[config.mk]
export PLATFORM = ihp-sg13g2
export DESIGN_NAME = piso_serializer
export DESIGN_NICKNAME = d
export VERILOG_FILES = /design/src/rtl/piso_pkg.sv /design/src/rtl/piso_serializer.sv
export SDC_FILE = /design/constraint.sdc
export NUM_CORES = 1
export LEC_CHECK = 0
export BUFFER_PORTS_ARGS = -buffer_cell sg13g2_buf_2
export CORE_MARGIN = 22
export CORE_UTILIZATION = 41
export DETAILED_ROUTE_END_ITERATION = 8
export PLACE_DENSITY = 0.7
export SYNTH_ARGS = -nofsm -noshare
export SYNTH_HDL_FRONTEND = slang
export SYNTH_SLANG_ARGS = --single-unit
[constraint.sdc]
create_clock -name clk -period 0.9 [get_ports clk]
set_input_delay 0.045 -clock clk [delete_from_list [all_inputs] [get_ports clk]]
set_output_delay 0.045 -clock clk [all_outputs]
set_load 0.05 [all_outputs]
[src/rtl/piso_pkg.sv]
// Shared types and helpers for the parallel-in/serial-out serializer.
package piso_pkg;

  // Width of the state encoding; fits IDLE, SHIFT and PARITY.
  localparam int STATE_W = 2;

  typedef enum logic [STATE_W-1:0] {
    IDLE   = 2'd0,
    SHIFT  = 2'd1,
    PARITY = 2'd2
  } state_t;

  // Bit-counter width for a DATA_W-bit word.
  function automatic int cnt_w(input int data_w);
    return $clog2(data_w);
  endfunction

endpackage

[src/rtl/piso_serializer.sv]
// Parametrised parallel-in/serial-out serializer with per-frame bit order,
// externally strobed bit rate and back-to-back frame support.
// Optional parity bit appended after the data when PISO_PARITY_EN is defined.
import piso_pkg::*;

module piso_serializer #(
  parameter int   DATA_W     = 8,
  parameter logic IDLE_LEVEL = 1'b0,
  parameter int   PARITY_ODD = 0
) (
  input  logic              clk,
  input  logic              rst,
  input  logic              s_valid,
  output logic              s_ready,
  input  logic [DATA_W-1:0] s_data,
  input  logic              s_msb_first,
  input  logic              shift_en,
  output logic              ser_out,
  output logic              ser_valid,
  output logic              busy,
  output logic              done
);

  localparam int CNT_W = cnt_w(DATA_W);
  localparam logic [CNT_W-1:0] LAST_CNT = CNT_W'(DATA_W - 1);

  // Reject illegal parameterisations at elaboration time.
  if (DATA_W < 2 || PARITY_ODD < 0 || PARITY_ODD > 1) begin : g_bad_param
    $error("piso_serializer: illegal DATA_W or PARITY_ODD");
  end

  state_t            state_reg, state_next;
  logic [DATA_W-1:0] shr_reg, shr_next;     // remaining bits, next one at the edge
  logic [CNT_W-1:0]  cnt_reg, cnt_next;
  logic              msb_reg, msb_next;
  logic              ser_out_reg, ser_out_next;
  logic              ser_valid_reg, ser_valid_next;
  logic              done_reg, done_next;
`ifdef PISO_PARITY_EN
  logic              par_reg, par_next;     // parity of the latched word
`endif

  logic last;
  logic accept;

  assign last      = (cnt_reg == LAST_CNT);
  assign accept    = s_valid && s_ready;
  assign ser_out   = ser_out_reg;
  assign ser_valid = ser_valid_reg;
  assign done      = done_reg;
  assign busy      = (state_reg != IDLE);

  // Ready: always in IDLE, otherwise only on the strobe that ends the frame.
  always_comb begin
    s_ready = 1'b0;
    case (state_reg)
      IDLE:   s_ready = 1'b1;
`ifdef PISO_PARITY_EN
      SHIFT:  s_ready = 1'b0;
      PARITY: s_ready = shift_en;
`else
      SHIFT:  s_ready = last && shift_en;
`endif
      default: s_ready = 1'b0;
    endcase
  end

  // Next-state, shifter and output logic; a new word load overrides frame end.
  always_comb begin
    state_next     = state_reg;
    shr_next       = shr_reg;
    cnt_next       = cnt_reg;
    msb_next       = msb_reg;
    ser_out_next   = ser_out_reg;
    ser_valid_next = ser_valid_reg;
    done_next      = 1'b0;
`ifdef PISO_PARITY_EN
    par_next       = par_reg;
`endif

    case (state_reg)
      IDLE: begin
        ser_out_next   = IDLE_LEVEL;
        ser_valid_next = 1'b0;
      end
      SHIFT: begin
        if (shift_en) begin
          if (!last) begin
            ser_out_next = msb_reg ? shr_reg[DATA_W-1] : shr_reg[0];
            shr_next     = msb_reg ? (shr_reg << 1) : (shr_reg >> 1);
            cnt_next     = cnt_reg + 1'b1;
          end else begin
`ifdef PISO_PARITY_EN
            state_next   = PARITY;
            ser_out_next = par_reg ^ (PARITY_ODD != 0);
`else
            state_next     = IDLE;
            done_next      = 1'b1;
            ser_out_next   = IDLE_LEVEL;
            ser_valid_next = 1'b0;
`endif
          end
        end
      end
`ifdef PISO_PARITY_EN
      PARITY: begin
        if (shift_en) begin
          state_next     = IDLE;
          done_next      = 1'b1;
          ser_out_next   = IDLE_LEVEL;
          ser_valid_next = 1'b0;
        end
      end
`endif
      default: begin
        state_next     = IDLE;
        ser_out_next   = IDLE_LEVEL;
        ser_valid_next = 1'b0;
      end
    endcase

    if (accept) begin
      state_next     = SHIFT;
      msb_next       = s_msb_first;
      ser_out_next   = s_msb_first ? s_data[DATA_W-1] : s_data[0];
      shr_next       = s_msb_first ? (s_data << 1) : (s_data >> 1);
      cnt_next       = '0;
      ser_valid_next = 1'b1;
`ifdef PISO_PARITY_EN
      par_next       = ^s_data;
`endif
    end
  end

  // State and datapath registers with synchronous reset.
  always_ff @(posedge clk) begin
    if (rst) begin
      state_reg     <= IDLE;
      shr_reg       <= '0;
      cnt_reg       <= '0;
      msb_reg       <= 1'b0;
      ser_out_reg   <= IDLE_LEVEL;
      ser_valid_reg <= 1'b0;
      done_reg      <= 1'b0;
`ifdef PISO_PARITY_EN
      par_reg       <= 1'b0;
`endif
    end else begin
      state_reg     <= state_next;
      shr_reg       <= shr_next;
      cnt_reg       <= cnt_next;
      msb_reg       <= msb_next;
      ser_out_reg   <= ser_out_next;
      ser_valid_reg <= ser_valid_next;
      done_reg      <= done_next;
`ifdef PISO_PARITY_EN
      par_reg       <= par_next;
`endif
    end
  end

endmodule
==> parameters.txt, run 1 <==
Parameter                              Value

Yosys
  Synth warnings ... 1
  Number of different library cells in the post-synthesis netlist ... 24
  Portion of the post-synthesis area used by sequential elements ... 45.1%
  Post-Synthesis Cell Area ... 1740 µm²
  Synthesized area per cell ... 16.7 µm²
  Flip-flop and latch count after synthesis ... 16
  Gate count of the mapped netlist ... 104

Status
  Violations in the final reports ... setup timing
  Run status ... finished with violations

Timing
  Top achievable clock speed ... 1010 MHz
  Final setup slack of the worst path ... -0.0900 ns
  Tmin final ... 0.990 ns
  Finish-stage setup viols ... 10
  Total Negative Setup Slacks ... -0.509 ns
  Number of hold-slack violations in the final timing report ... 0
  Worst clock skew on the final layout ... 0.00370 ns
  Max-fanout violation count ... 0
  Max Slew Vio Count ... 0
  Final cycle utilization of the critical path ... 110%
  Unrepaired setup endpoints after global routing ... true
  Worst slew slack as a fraction of its limit ... 92.7%
  Pin slew with the least headroom to its limit ... 0.183 ns

Clock network
  Maximum root-to-sink buffer count ... 2
  H-tree depth ... 2
  Clock tree root driver cell ... buf_2
  Clk sink count ... 16
  Clock tree from TritonCTS ... built
  Clock latency of the later-clocked register in the worst-skew pair ... 0.19 ns
  CTS Buf Count ... 5
  Clock-pin slew reported for the worst setup and hold paths after clock tree synthesis ... 0.06 ns

Finish
  Antenna diode count ... 0
  Share of layout cells above drive strength 1 ... 25.8%
  Max reg flops ... 8
  Area added between synthesis and finish ... 30.4%
  Nets@finish ... 171
  Final core area utilization ... 54.4%

Place
  Sum of net half-perimeters after detailed placement ... 2820 µm
  Global placer's final weighted congestion ... 0.521
  Worst setup timing slack at the placement stage ... -0.0383 ns
  Buffers on Ports ... 17

Setup path
  Setup crit end kind ... flip-flop
  Cell with the largest stage delay on the worst path ... dfrbpq_2
  Buf/Inv on CP ... 1
  CP dominant cell by count ... nand4_1
  Kind of cell adding the most delay to the critical path ... simple AND/OR/NAND/NOR gates
  Endpoint required time on the critical path ... 0.97 ns
  Highest net fanout along the worst path ... 6
  CP Cell Sequence ... nand4_1, buf_2, a21oi_2, nand4_1, nand3_1
  Startpoint type of the worst setup path ... flip-flop
  Crit path DAT ... 1.06 ns
  Category of the most critical setup path ... flip-flop to flip-flop
  Delay of the slowest critical-path stage ... 0.20 ns

Routing
  Drt via density ... 5.85
  Antenna violation net count after detailed routing ... 0
  Post-DR wirelength/cell ... 23.4 µm
  Initial DRC count ... 92
  Initial DRT Pass Iterations ... 4
  Number of vias in the routed layout ... 930
  Final WL ... 3720 µm
  Total DRC errors in the routed layout ... 0

Power
  Power consumption ... 1570 µW
  VDD IR max ... 6.38 mV
  Power per standard cell area ... 694 nW/µm²
  Leakage power of the design ... 0.125 µW

Floorplan
  Placement Rows ... 17
  Initial standard-cell utilization of the core ... 41.7%
  Die span in y ... 109 µm
  Die X-Extent ... 109 µm
  Number of primary I/O pins ... 18
  Tap cell instance count ... 0
  Floorplan core area ... 4160 µm²
  Die Footprint ... 11900 µm²

Flow run
  Number of max-cap violations ... 0

GRT
  Overall track demand over capacity in global routing ... 4.64%
  Leftover overflow at the end of global routing ... 0
  Maximum number of pins on one net before global-route repair ... 9
  Wire length of the first global-routing pass ... 6060 µm
  Vias in the first global route ... 970
  Initial antenna violation count ... 0

Worst hold path
  Worst min path class ... input pin to flip-flop
==> where the power goes <==
group	internal (µW)	switching (µW)
clock	147	175
sequential	1010	19.5
combinational	106	119
total	1260	313
==> stage by stage <==
stage / hold slack [ns] / area (µm²) / std cells
after global routing: 0.0352 / 2270 / 159
after CTS: 0.0393 / 2230 / 157
after detailed placement: 0.204 / 2080 / 145
after floorplan: 0.132 / 1890 / 119
after global placement: 0.201 / 2080 / 145
final: 0.0520 / 2270 / 159
==> area by class of cell <==
type | instances | area [µm²]
fill | 263 | 1900
multi-input combinational | 75 | 905
sequential | 16 | 791
timing repair buffer | 38 | 354
tie | 16 | 116
clock buffer | 8 | 67.1
inverter | 6 | 32.7
==> worst paths after layout <==
kind,slack (ns),depth (start not counted),from,end
setup / recovery,-0.09,5,cnt_reg[1]$_SDFFE_PP0P_,shr_reg[7]$_SDFFE_PP0P_
hold / removal,0.05,2,s_valid,cnt_reg[2]$_SDFFE_PP0P_
setup reg to reg,-0.09,5,cnt_reg[1]$_SDFFE_PP0P_,shr_reg[7]$_SDFFE_PP0P_
hold reg to reg,0.32,2,ser_valid$_SDFFE_PP0P_,ser_valid$_SDFFE_PP0P_
==> metal layers <==
layer	vias to the layer above	GRT usage [%]	wire, µm
Metal4	0	0	119
Metal1	485	-	-
Metal3	28	7.20	1630
Metal5	-	0	0
Metal2	417	12.0	1980
==> repair_timing <==
| item | CTS | global route |
|---|---|---|
| gates resized for setup | 8 | 4 |
| setup buffers | 3 | 3 |
| endpoints found under the hold margin | 2 | 0 |
| setup endpoints to repair | 10 | 15 |
| pin swaps | 11 | 7 |
| hold buffers | 1 | 0 |
==> synth_stat cells (all sizes together) <==
| master | n | area share [%] |
|---|---|---|
| and3 | 5 | 3.7 |
| a221oi | 6 | 5.0 |
| a21oi | 12 | 6.6 |
| inv | 6 | 1.9 |
| nor3 | 1 | 0.52 |
| a22oi | 1 | 0.62 |
| nand2b | 1 | 0.52 |
| o21ai | 7 | 3.7 |
| mux2 | 14 | 15 |
| nor2b | 2 | 1.0 |
| a21o | 2 | 1.5 |
| nand2 | 7 | 2.9 |
| nand4 | 3 | 1.9 |
| buf | 6 | 3.0 |
| nand3b | 1 | 0.73 |
| tiehi | 1 | 0.42 |
| nor2 | 5 | 2.1 |
| dfrbpq | 16 | 45 |
| nor4 | 1 | 0.63 |
| and2 | 2 | 1.0 |
| nand3 | 5 | 2.6 |
==> layout by cell type (no fill, tap or decap), types with 5 or more instances in the layout <==
cell      Yosys  final
a21oi_1      11     10
buf_1         4     18
a221oi_1      6      6
nand3_1       5      5
and3_1        5      5
o21ai_1       7      7
tiehi         1     16
inv_1         6      6
buf_2         1     25
mux2_1       14     14
dfrbpq_1     16     12
==> kinds of logic (layout without fill, tap and decap cells) <==
family	after synthesis	count (layout)	synth area share (%)
other	1	16	0.418
DFF	16	16	45.1
AOI/OAI and AO/OA	28	28	17.3
muxes	14	14	14.6
buffers and inverters	12	52	4.91
and+or+nand+nor	33	33	17.6
(Power assumes the default switching activity.)
==> inputs of run 2 (changes only) <==
- CTS_BUF_LIST: not set -> sg13g2_buf_16
- REMOVE_ABC_BUFFERS: not set -> 1
==> parameters.txt, run 2 (synthesis results as in run 1) <==
Parameter                              Value

Power
  Combinational fraction of design power ... 9.5%
  Sequential share of power ... 45.1%
  VDD IR max ... 6.02 mV
  Share of total power in the clock network ... 45.5%
  Leakage power of the design ... 0.122 µW
  Net switching component of the power ... 373 µW
  Proportion of total power due to net switching ... 16.3%
  Internal Pwr Total ... 1920 µW
  Power per standard cell area ... 948 nW/µm²

Finish
  Footprint of the flip-flops and latches ... 789 µm²
  Max reg flops ... 8
  Multi-input logic area ... 885 µm²
  Highest-count cells in the layout ignoring fill and taps ... buf_2, tiehi, buf_1, mux2_1, dfrbpq_1
  Filler Cell Count ... 244
  Nets@finish ... 173
  Share of layout cells above drive strength 1 ... 24.1%
  Area added between synthesis and finish ... 39.1%
  Post-route cell area ... 2420 µm²
  Antenna diode count ... 0
  Leading cell type in the layout, fill and taps excluded ... buf_2

Place
  Global placer's final weighted congestion ... 0.533
  Worst setup timing slack at the placement stage ... -0.0359 ns
  Cell area after placement ... 2080 µm²
  Sum of net half-perimeters after detailed placement ... 2920 µm
  Buffers on Ports ... 17

Flow run
  Number of max-cap violations ... 0

Timing
  Max Slew Vio Count ... 0
  Tmin final ... 0.912 ns
  Pin slew with the least headroom to its limit ... 0.177 ns
  Number of hold-slack violations in the final timing report ... 0
  Final setup slack of the worst path ... -0.0120 ns
  Unrepaired setup endpoints after global routing ... true
  Final cycle utilization of the critical path ... 101%
  Worst clock skew on the final layout ... 0.00132 ns
  Finish-stage setup viols ... 5
  Worst slew slack as a fraction of its limit ... 92.9%
  Max-fanout violation count ... 0
  Top achievable clock speed ... 1100 MHz
  Worst hold-check slack ... 0.0610 ns

Clock network
  Clock tree from TritonCTS ... built
  Clock tree root driver cell ... buf_16
  CTS Buf Count ... 5
  Clock-pin slew reported for the worst setup and hold paths after clock tree synthesis ... 0.02 ns
  Maximum root-to-sink buffer count ... 2
  H-tree depth ... 2
  Clk sink count ... 16
  Clock latency of the later-clocked register in the worst-skew pair ... 0.13 ns

Routing
  Initial DRC count ... 89
  Total DRC errors in the routed layout ... 0
  Initial DRT Pass Iterations ... 4
  Uppermost signal routing layer after detailed routing ... Metal4
  Antenna violation net count after detailed routing ... 0
  Total length of routed Metal3 wires ... 1640 µm
  Metal2 Routed Length ... 1920 µm
  Drt via density ... 5.74
  Length of routed Metal4 wiring ... 91 µm
  Final WL ... 3650 µm
  Post-DR wirelength/cell ... 23.1 µm
  Number of vias in the routed layout ... 907

GRT
  Overall track demand over capacity in global routing ... 4.54%
  Initial antenna violation count ... 0
  Maximum number of pins on one net before global-route repair ... 9
  Leftover overflow at the end of global routing ... 0
  Vias in the first global route ... 976
  Wire length of the first global-routing pass ... 5960 µm

Status
  Violations in the final reports ... setup timing
  Run status ... finished with violations

Worst hold path
  Worst min path class ... input pin to flip-flop

Floorplan
  Number of primary I/O pins ... 18
  Floorplan core area ... 4160 µm²
  Tap cell instance count ... 0
  Placement Rows ... 17
  Die Footprint ... 11900 µm²
  Initial standard-cell utilization of the core ... 41.7%
  Die span in y ... 109 µm
  Die X-Extent ... 109 µm

Setup path
  Setup crit end kind ... flip-flop
  Startpoint type of the worst setup path ... flip-flop
  Endpoint required time on the critical path ... 0.91 ns
  Category of the most critical setup path ... flip-flop to flip-flop
  Highest net fanout along the worst path ... 8
  Crit path DAT ... 0.92 ns
==> run 2: worst max-delay path, stage by stage (launching register included) <==
cell	delay, ns
dfrbpq_2	0.19
nand4_1	0.10
buf_2	0.12
a21o_1	0.13
buf_4	0.10
o21ai_1	0.09
a21oi_1	0.05
==> run 2: per-stage QoR <==
stage               util, %  cells  power, µW  TNS [ns]
finish                 58.1    158       2290   -0.0277
global route           58.1    158       2370    -0.765
CTS                    57.1    158       2300  -0.00416
detailed placement     50.1    147       1240    -0.109
global placement       50.1    147       1240   -0.0284
floorplan                 -    113       1160     -2.24
==> run 2: layer usage <==
layer	track usage (%)	vias up
Metal5	0	-
Metal4	0	0
Metal3	7.14	20
Metal2	11.6	401
Metal1	-	486
==> run 2: what timing repair did <==
| item | CTS | global route |
|---|---|---|
| setup endpoints to repair | 9 | 15 |
| setup buffers | 6 | 2 |
| hold buffers | 0 | 0 |
| pin swaps | 7 | 9 |
| gates resized for setup | 6 | 7 |
==> run 2: cell type report <==
| class | instances | share of cell area, % |
|---|---|---|
| multi-input combinational | 75 | 36.6 |
| inverter | 6 | 1.35 |
| timing repair buffer | 40 | 15.2 |
| sequential | 16 | 32.6 |
| clock buffer | 5 | 9.38 |
| tie | 16 | 4.80 |
==> run 2: worst paths after layout <==
path / from / to / slack, ns / cells after the start
setup / recovery: cnt_reg[1]$_SDFFE_PP0P_ / shr_reg[3]$_SDFFE_PP0P_ / -0.01 / 6
hold / removal: rst / msb_reg$_SDFFE_PP0P_ / 0.06 / 2
setup reg to reg: cnt_reg[1]$_SDFFE_PP0P_ / shr_reg[3]$_SDFFE_PP0P_ / -0.01 / 6
hold reg to reg: ser_out$_SDFFE_PP0P_ / ser_out$_SDFFE_PP0P_ / 0.31 / 2
==> run 2: power by group through the flow <==
stage          clock network [µW]  registers (µW)  logic [µW]
2_1_floorplan                   0            1050         109
5_1_grt                      1090            1040         239
3_3_place_gp                    0            1040         199
4_1_cts                      1060            1030         211
6_report                     1040            1030         217
3_5_place_dp                    0            1040         204
==> inputs of run 3 (changes only) <==
- ABC_AREA: not set -> 1
==> parameters.txt, run 3 <==
Parameter                              Value

Clock network
  Clock tree root driver cell ... buf_16
  H-tree depth ... 2
  Clk sink count ... 16
  Maximum root-to-sink buffer count ... 2
  Clock latency of the later-clocked register in the worst-skew pair ... 0.13 ns
  CTS Buf Count ... 5
  Clock tree from TritonCTS ... built
  Clock-pin slew reported for the worst setup and hold paths after clock tree synthesis ... 0.02 ns

Finish
  Footprint of the flip-flops and latches ... 784 µm²
  Max reg flops ... 8
  Multi-input logic area ... 924 µm²
  Nets@finish ... 201
  Area added between synthesis and finish ... 40.7%
  Leading cell type in the layout, fill and taps excluded ... nand2_1
  Antenna diode count ... 0
  Final core area utilization ... 59.2%
  Filler Cell Count ... 236
  Share of layout cells above drive strength 1 ... 30.1%
  Highest-count cells in the layout ignoring fill and taps ... nand2_1, buf_2, o21ai_1, buf_1

Setup path
  Highest net fanout along the worst path ... 8
  Start point of the critical path ... cnt_reg[1]$_SDFFE_PP0P_
  R2R Setup Slk ... -0.07 ns
  Endpoint required time on the critical path ... 0.91 ns
  CP dominant cell by count ... nand3_1
  Category of the most critical setup path ... flip-flop to flip-flop
  Crit path DAT ... 0.98 ns
  Cell with the largest stage delay on the worst path ... dfrbpq_1
  FF-to-FF Start ... cnt_reg[1]$_SDFFE_PP0P_
  R2R depth ... 8
  Worst R2R End ... shr_reg[7]$_SDFFE_PP0P_
  Setup crit end kind ... flip-flop
  Setup crit end ... shr_reg[7]$_SDFFE_PP0P_
  Delay of the slowest critical-path stage ... 0.18 ns
  CP Cell Sequence ... nand3_1, nand2_2, nand3_1, buf_4, buf_2, nor2_2, nor2b_1, a21oi_1
  Startpoint type of the worst setup path ... flip-flop

Yosys
  Synthesized area per cell ... 13.6 µm²
  Most instantiated cells after synthesis ... nand2_1, o21ai_1, dfrbpq_1
  Portion of the post-synthesis area used by sequential elements ... 44.4%
  Post-Synthesis Cell Area ... 1760 µm²
  Most numerous cell in the Yosys netlist ... nand2_1
  Gate count of the mapped netlist ... 130
  Primary FF master, synth ... dfrbpq_1
  Biggest area consumer among synthesized cells ... dfrbpq_1
  Number of different library cells in the post-synthesis netlist ... 19
  Cells taking the most area after synthesis ... dfrbpq_1, nand2_1, o21ai_1
  Flip-flop and latch count after synthesis ... 16
  Fraction of post-synthesis cell area in the top cell type by area ... 44.4%
  Synth warnings ... 1

Place
  Worst setup timing slack at the placement stage ... -0.108 ns
  Buffers on Ports ... 17
  Sum of net half-perimeters after detailed placement ... 2780 µm
  Global placer's final weighted congestion ... 0.506

Routing
  Initial DRT Pass Iterations ... 4
  Number of vias in the routed layout ... 972
  Drt via density ... 5.23
  Antenna violation net count after detailed routing ... 0
  Total DRC errors in the routed layout ... 0
  Post-DR wirelength/cell ... 18.8 µm
  Initial DRC count ... 28
  Final WL ... 3500 µm

Power
  Power per standard cell area ... 990 nW/µm²
  Leakage power of the design ... 0.123 µW
  VDD IR max ... 10.1 mV
  Power consumption ... 2460 µW

Timing
  Worst clock skew on the final layout ... 0.00201 ns
  Finish-stage setup viols ... 9
  Unrepaired setup endpoints after global routing ... true
  Top achievable clock speed ... 1030 MHz
  Pin slew with the least headroom to its limit ... 0.151 ns
  Final setup slack of the worst path ... -0.0726 ns
  Total Negative Setup Slacks ... -0.552 ns
  Number of hold-slack violations in the final timing report ... 0
  Final cycle utilization of the critical path ... 108%
  Tmin final ... 0.973 ns
  Worst slew slack as a fraction of its limit ... 94.0%
  Max-fanout violation count ... 0
  Max Slew Vio Count ... 0

Worst hold path
  Worst min path class ... input pin to flip-flop
  Worst Hold Depth ... 2

GRT
  Initial antenna violation count ... 0
  Leftover overflow at the end of global routing ... 0
  Overall track demand over capacity in global routing ... 4.32%
  Maximum number of pins on one net before global-route repair ... 9
  Vias in the first global route ... 1014
  Wire length of the first global-routing pass ... 5730 µm

Floorplan
  Die X-Extent ... 110 µm
  Tap cell instance count ... 0
  Initial standard-cell utilization of the core ... 42.0%
  Floorplan core area ... 4190 µm²
  Die span in y ... 110 µm
  Die Footprint ... 12000 µm²
  Placement Rows ... 17
  Number of primary I/O pins ... 18

Status
  Violations in the final reports ... setup timing
  Run status ... finished with violations

Flow run
  Number of max-cap violations ... 0
-- run 3: changes by cell type after synthesis, moves of 5 or more --
cell      previous run  this run
mux2_1              14         0
a221oi_1             6         0
nand2b_1             1         8
nand2_1              7        33
and3_1               5         0
o21ai_1              7        18
-- run 3: cell families after synthesis --
logic type | share of synthesized area, %
flip-flops | 44.4
XOR/XNOR | 0.823
buffers and inverters | 5.35
AND/OR/NAND/NOR | 32.0
other | 0.412
AO/OA/AOI/OAI | 17.0
-- run 3: per-layer routing --
metal / vias to the layer above / share of wire [%] / routed length, µm / GRT usage, %
Metal4: 0 / 0.46 / 16 / 0
Metal3: 6 / 41 / 1440 / 6.63
Metal5: - / 0 / 0 / 0
Metal1: 533 / - / - / -
Metal2: 433 / 58 / 2040 / 11.3
-- run 3: timing repair --
| item | 4_1_cts | 5_1_grt |
|---|---|---|
| setup buffers | 3 | 2 |
| endpoints found under the setup margin | 10 | 16 |
| hold buffers | 0 | 0 |
| gates resized for setup | 13 | 4 |
| pin swaps | 4 | 2 |
-- run 3: worst min path at each step --
stage,from,to,slack (ns)
global placement,rst,state_reg[0]$_SDFFE_PP0P_,0.21
finish,rst,state_reg[0]$_SDFFE_PP0P_,0.09
floorplan,rst,shr_reg[1]$_SDFFE_PP0P_,0.09
global route,rst,state_reg[0]$_SDFFE_PP0P_,0.09
CTS,rst,state_reg[0]$_SDFFE_PP0P_,0.07
detailed placement,rst,state_reg[0]$_SDFFE_PP0P_,0.22
-- run 3: where the power goes --
part / internal [µW] / switching [µW] / total, µW
logic: 141 / 197 / 338
registers: 1030 / 27.7 / 1060
clock network: 806 / 254 / 1060
total: 1980 / 478 / 2460
-- run 3: final cells by class --
type	count	area share (%)
multi-input combinational	99	37.2
sequential	16	31.6
timing repair buffer	40	15.0
clock buffer	5	9.14
tie	16	4.68
inverter	10	2.41
-- run 3: stage by stage --
step	cells	hold WS, ns	instance area (µm²)
after global placement	180	0.214	2180
after detailed placement	180	0.218	2180
after CTS	188	0.0747	2490
after floorplan	141	0.0949	1840
final	186	0.0852	2480
after global routing	186	0.0861	2480
-- run 3: critical path, delay by kind of cell, from the launching register on --
kind | cells | cell delay [ns]
buffers and inverters | 2 | 0.22
and+or+nand+nor | 5 | 0.38
DFF | 1 | 0.18
AOI/OAI and AO/OA | 1 | 0.06
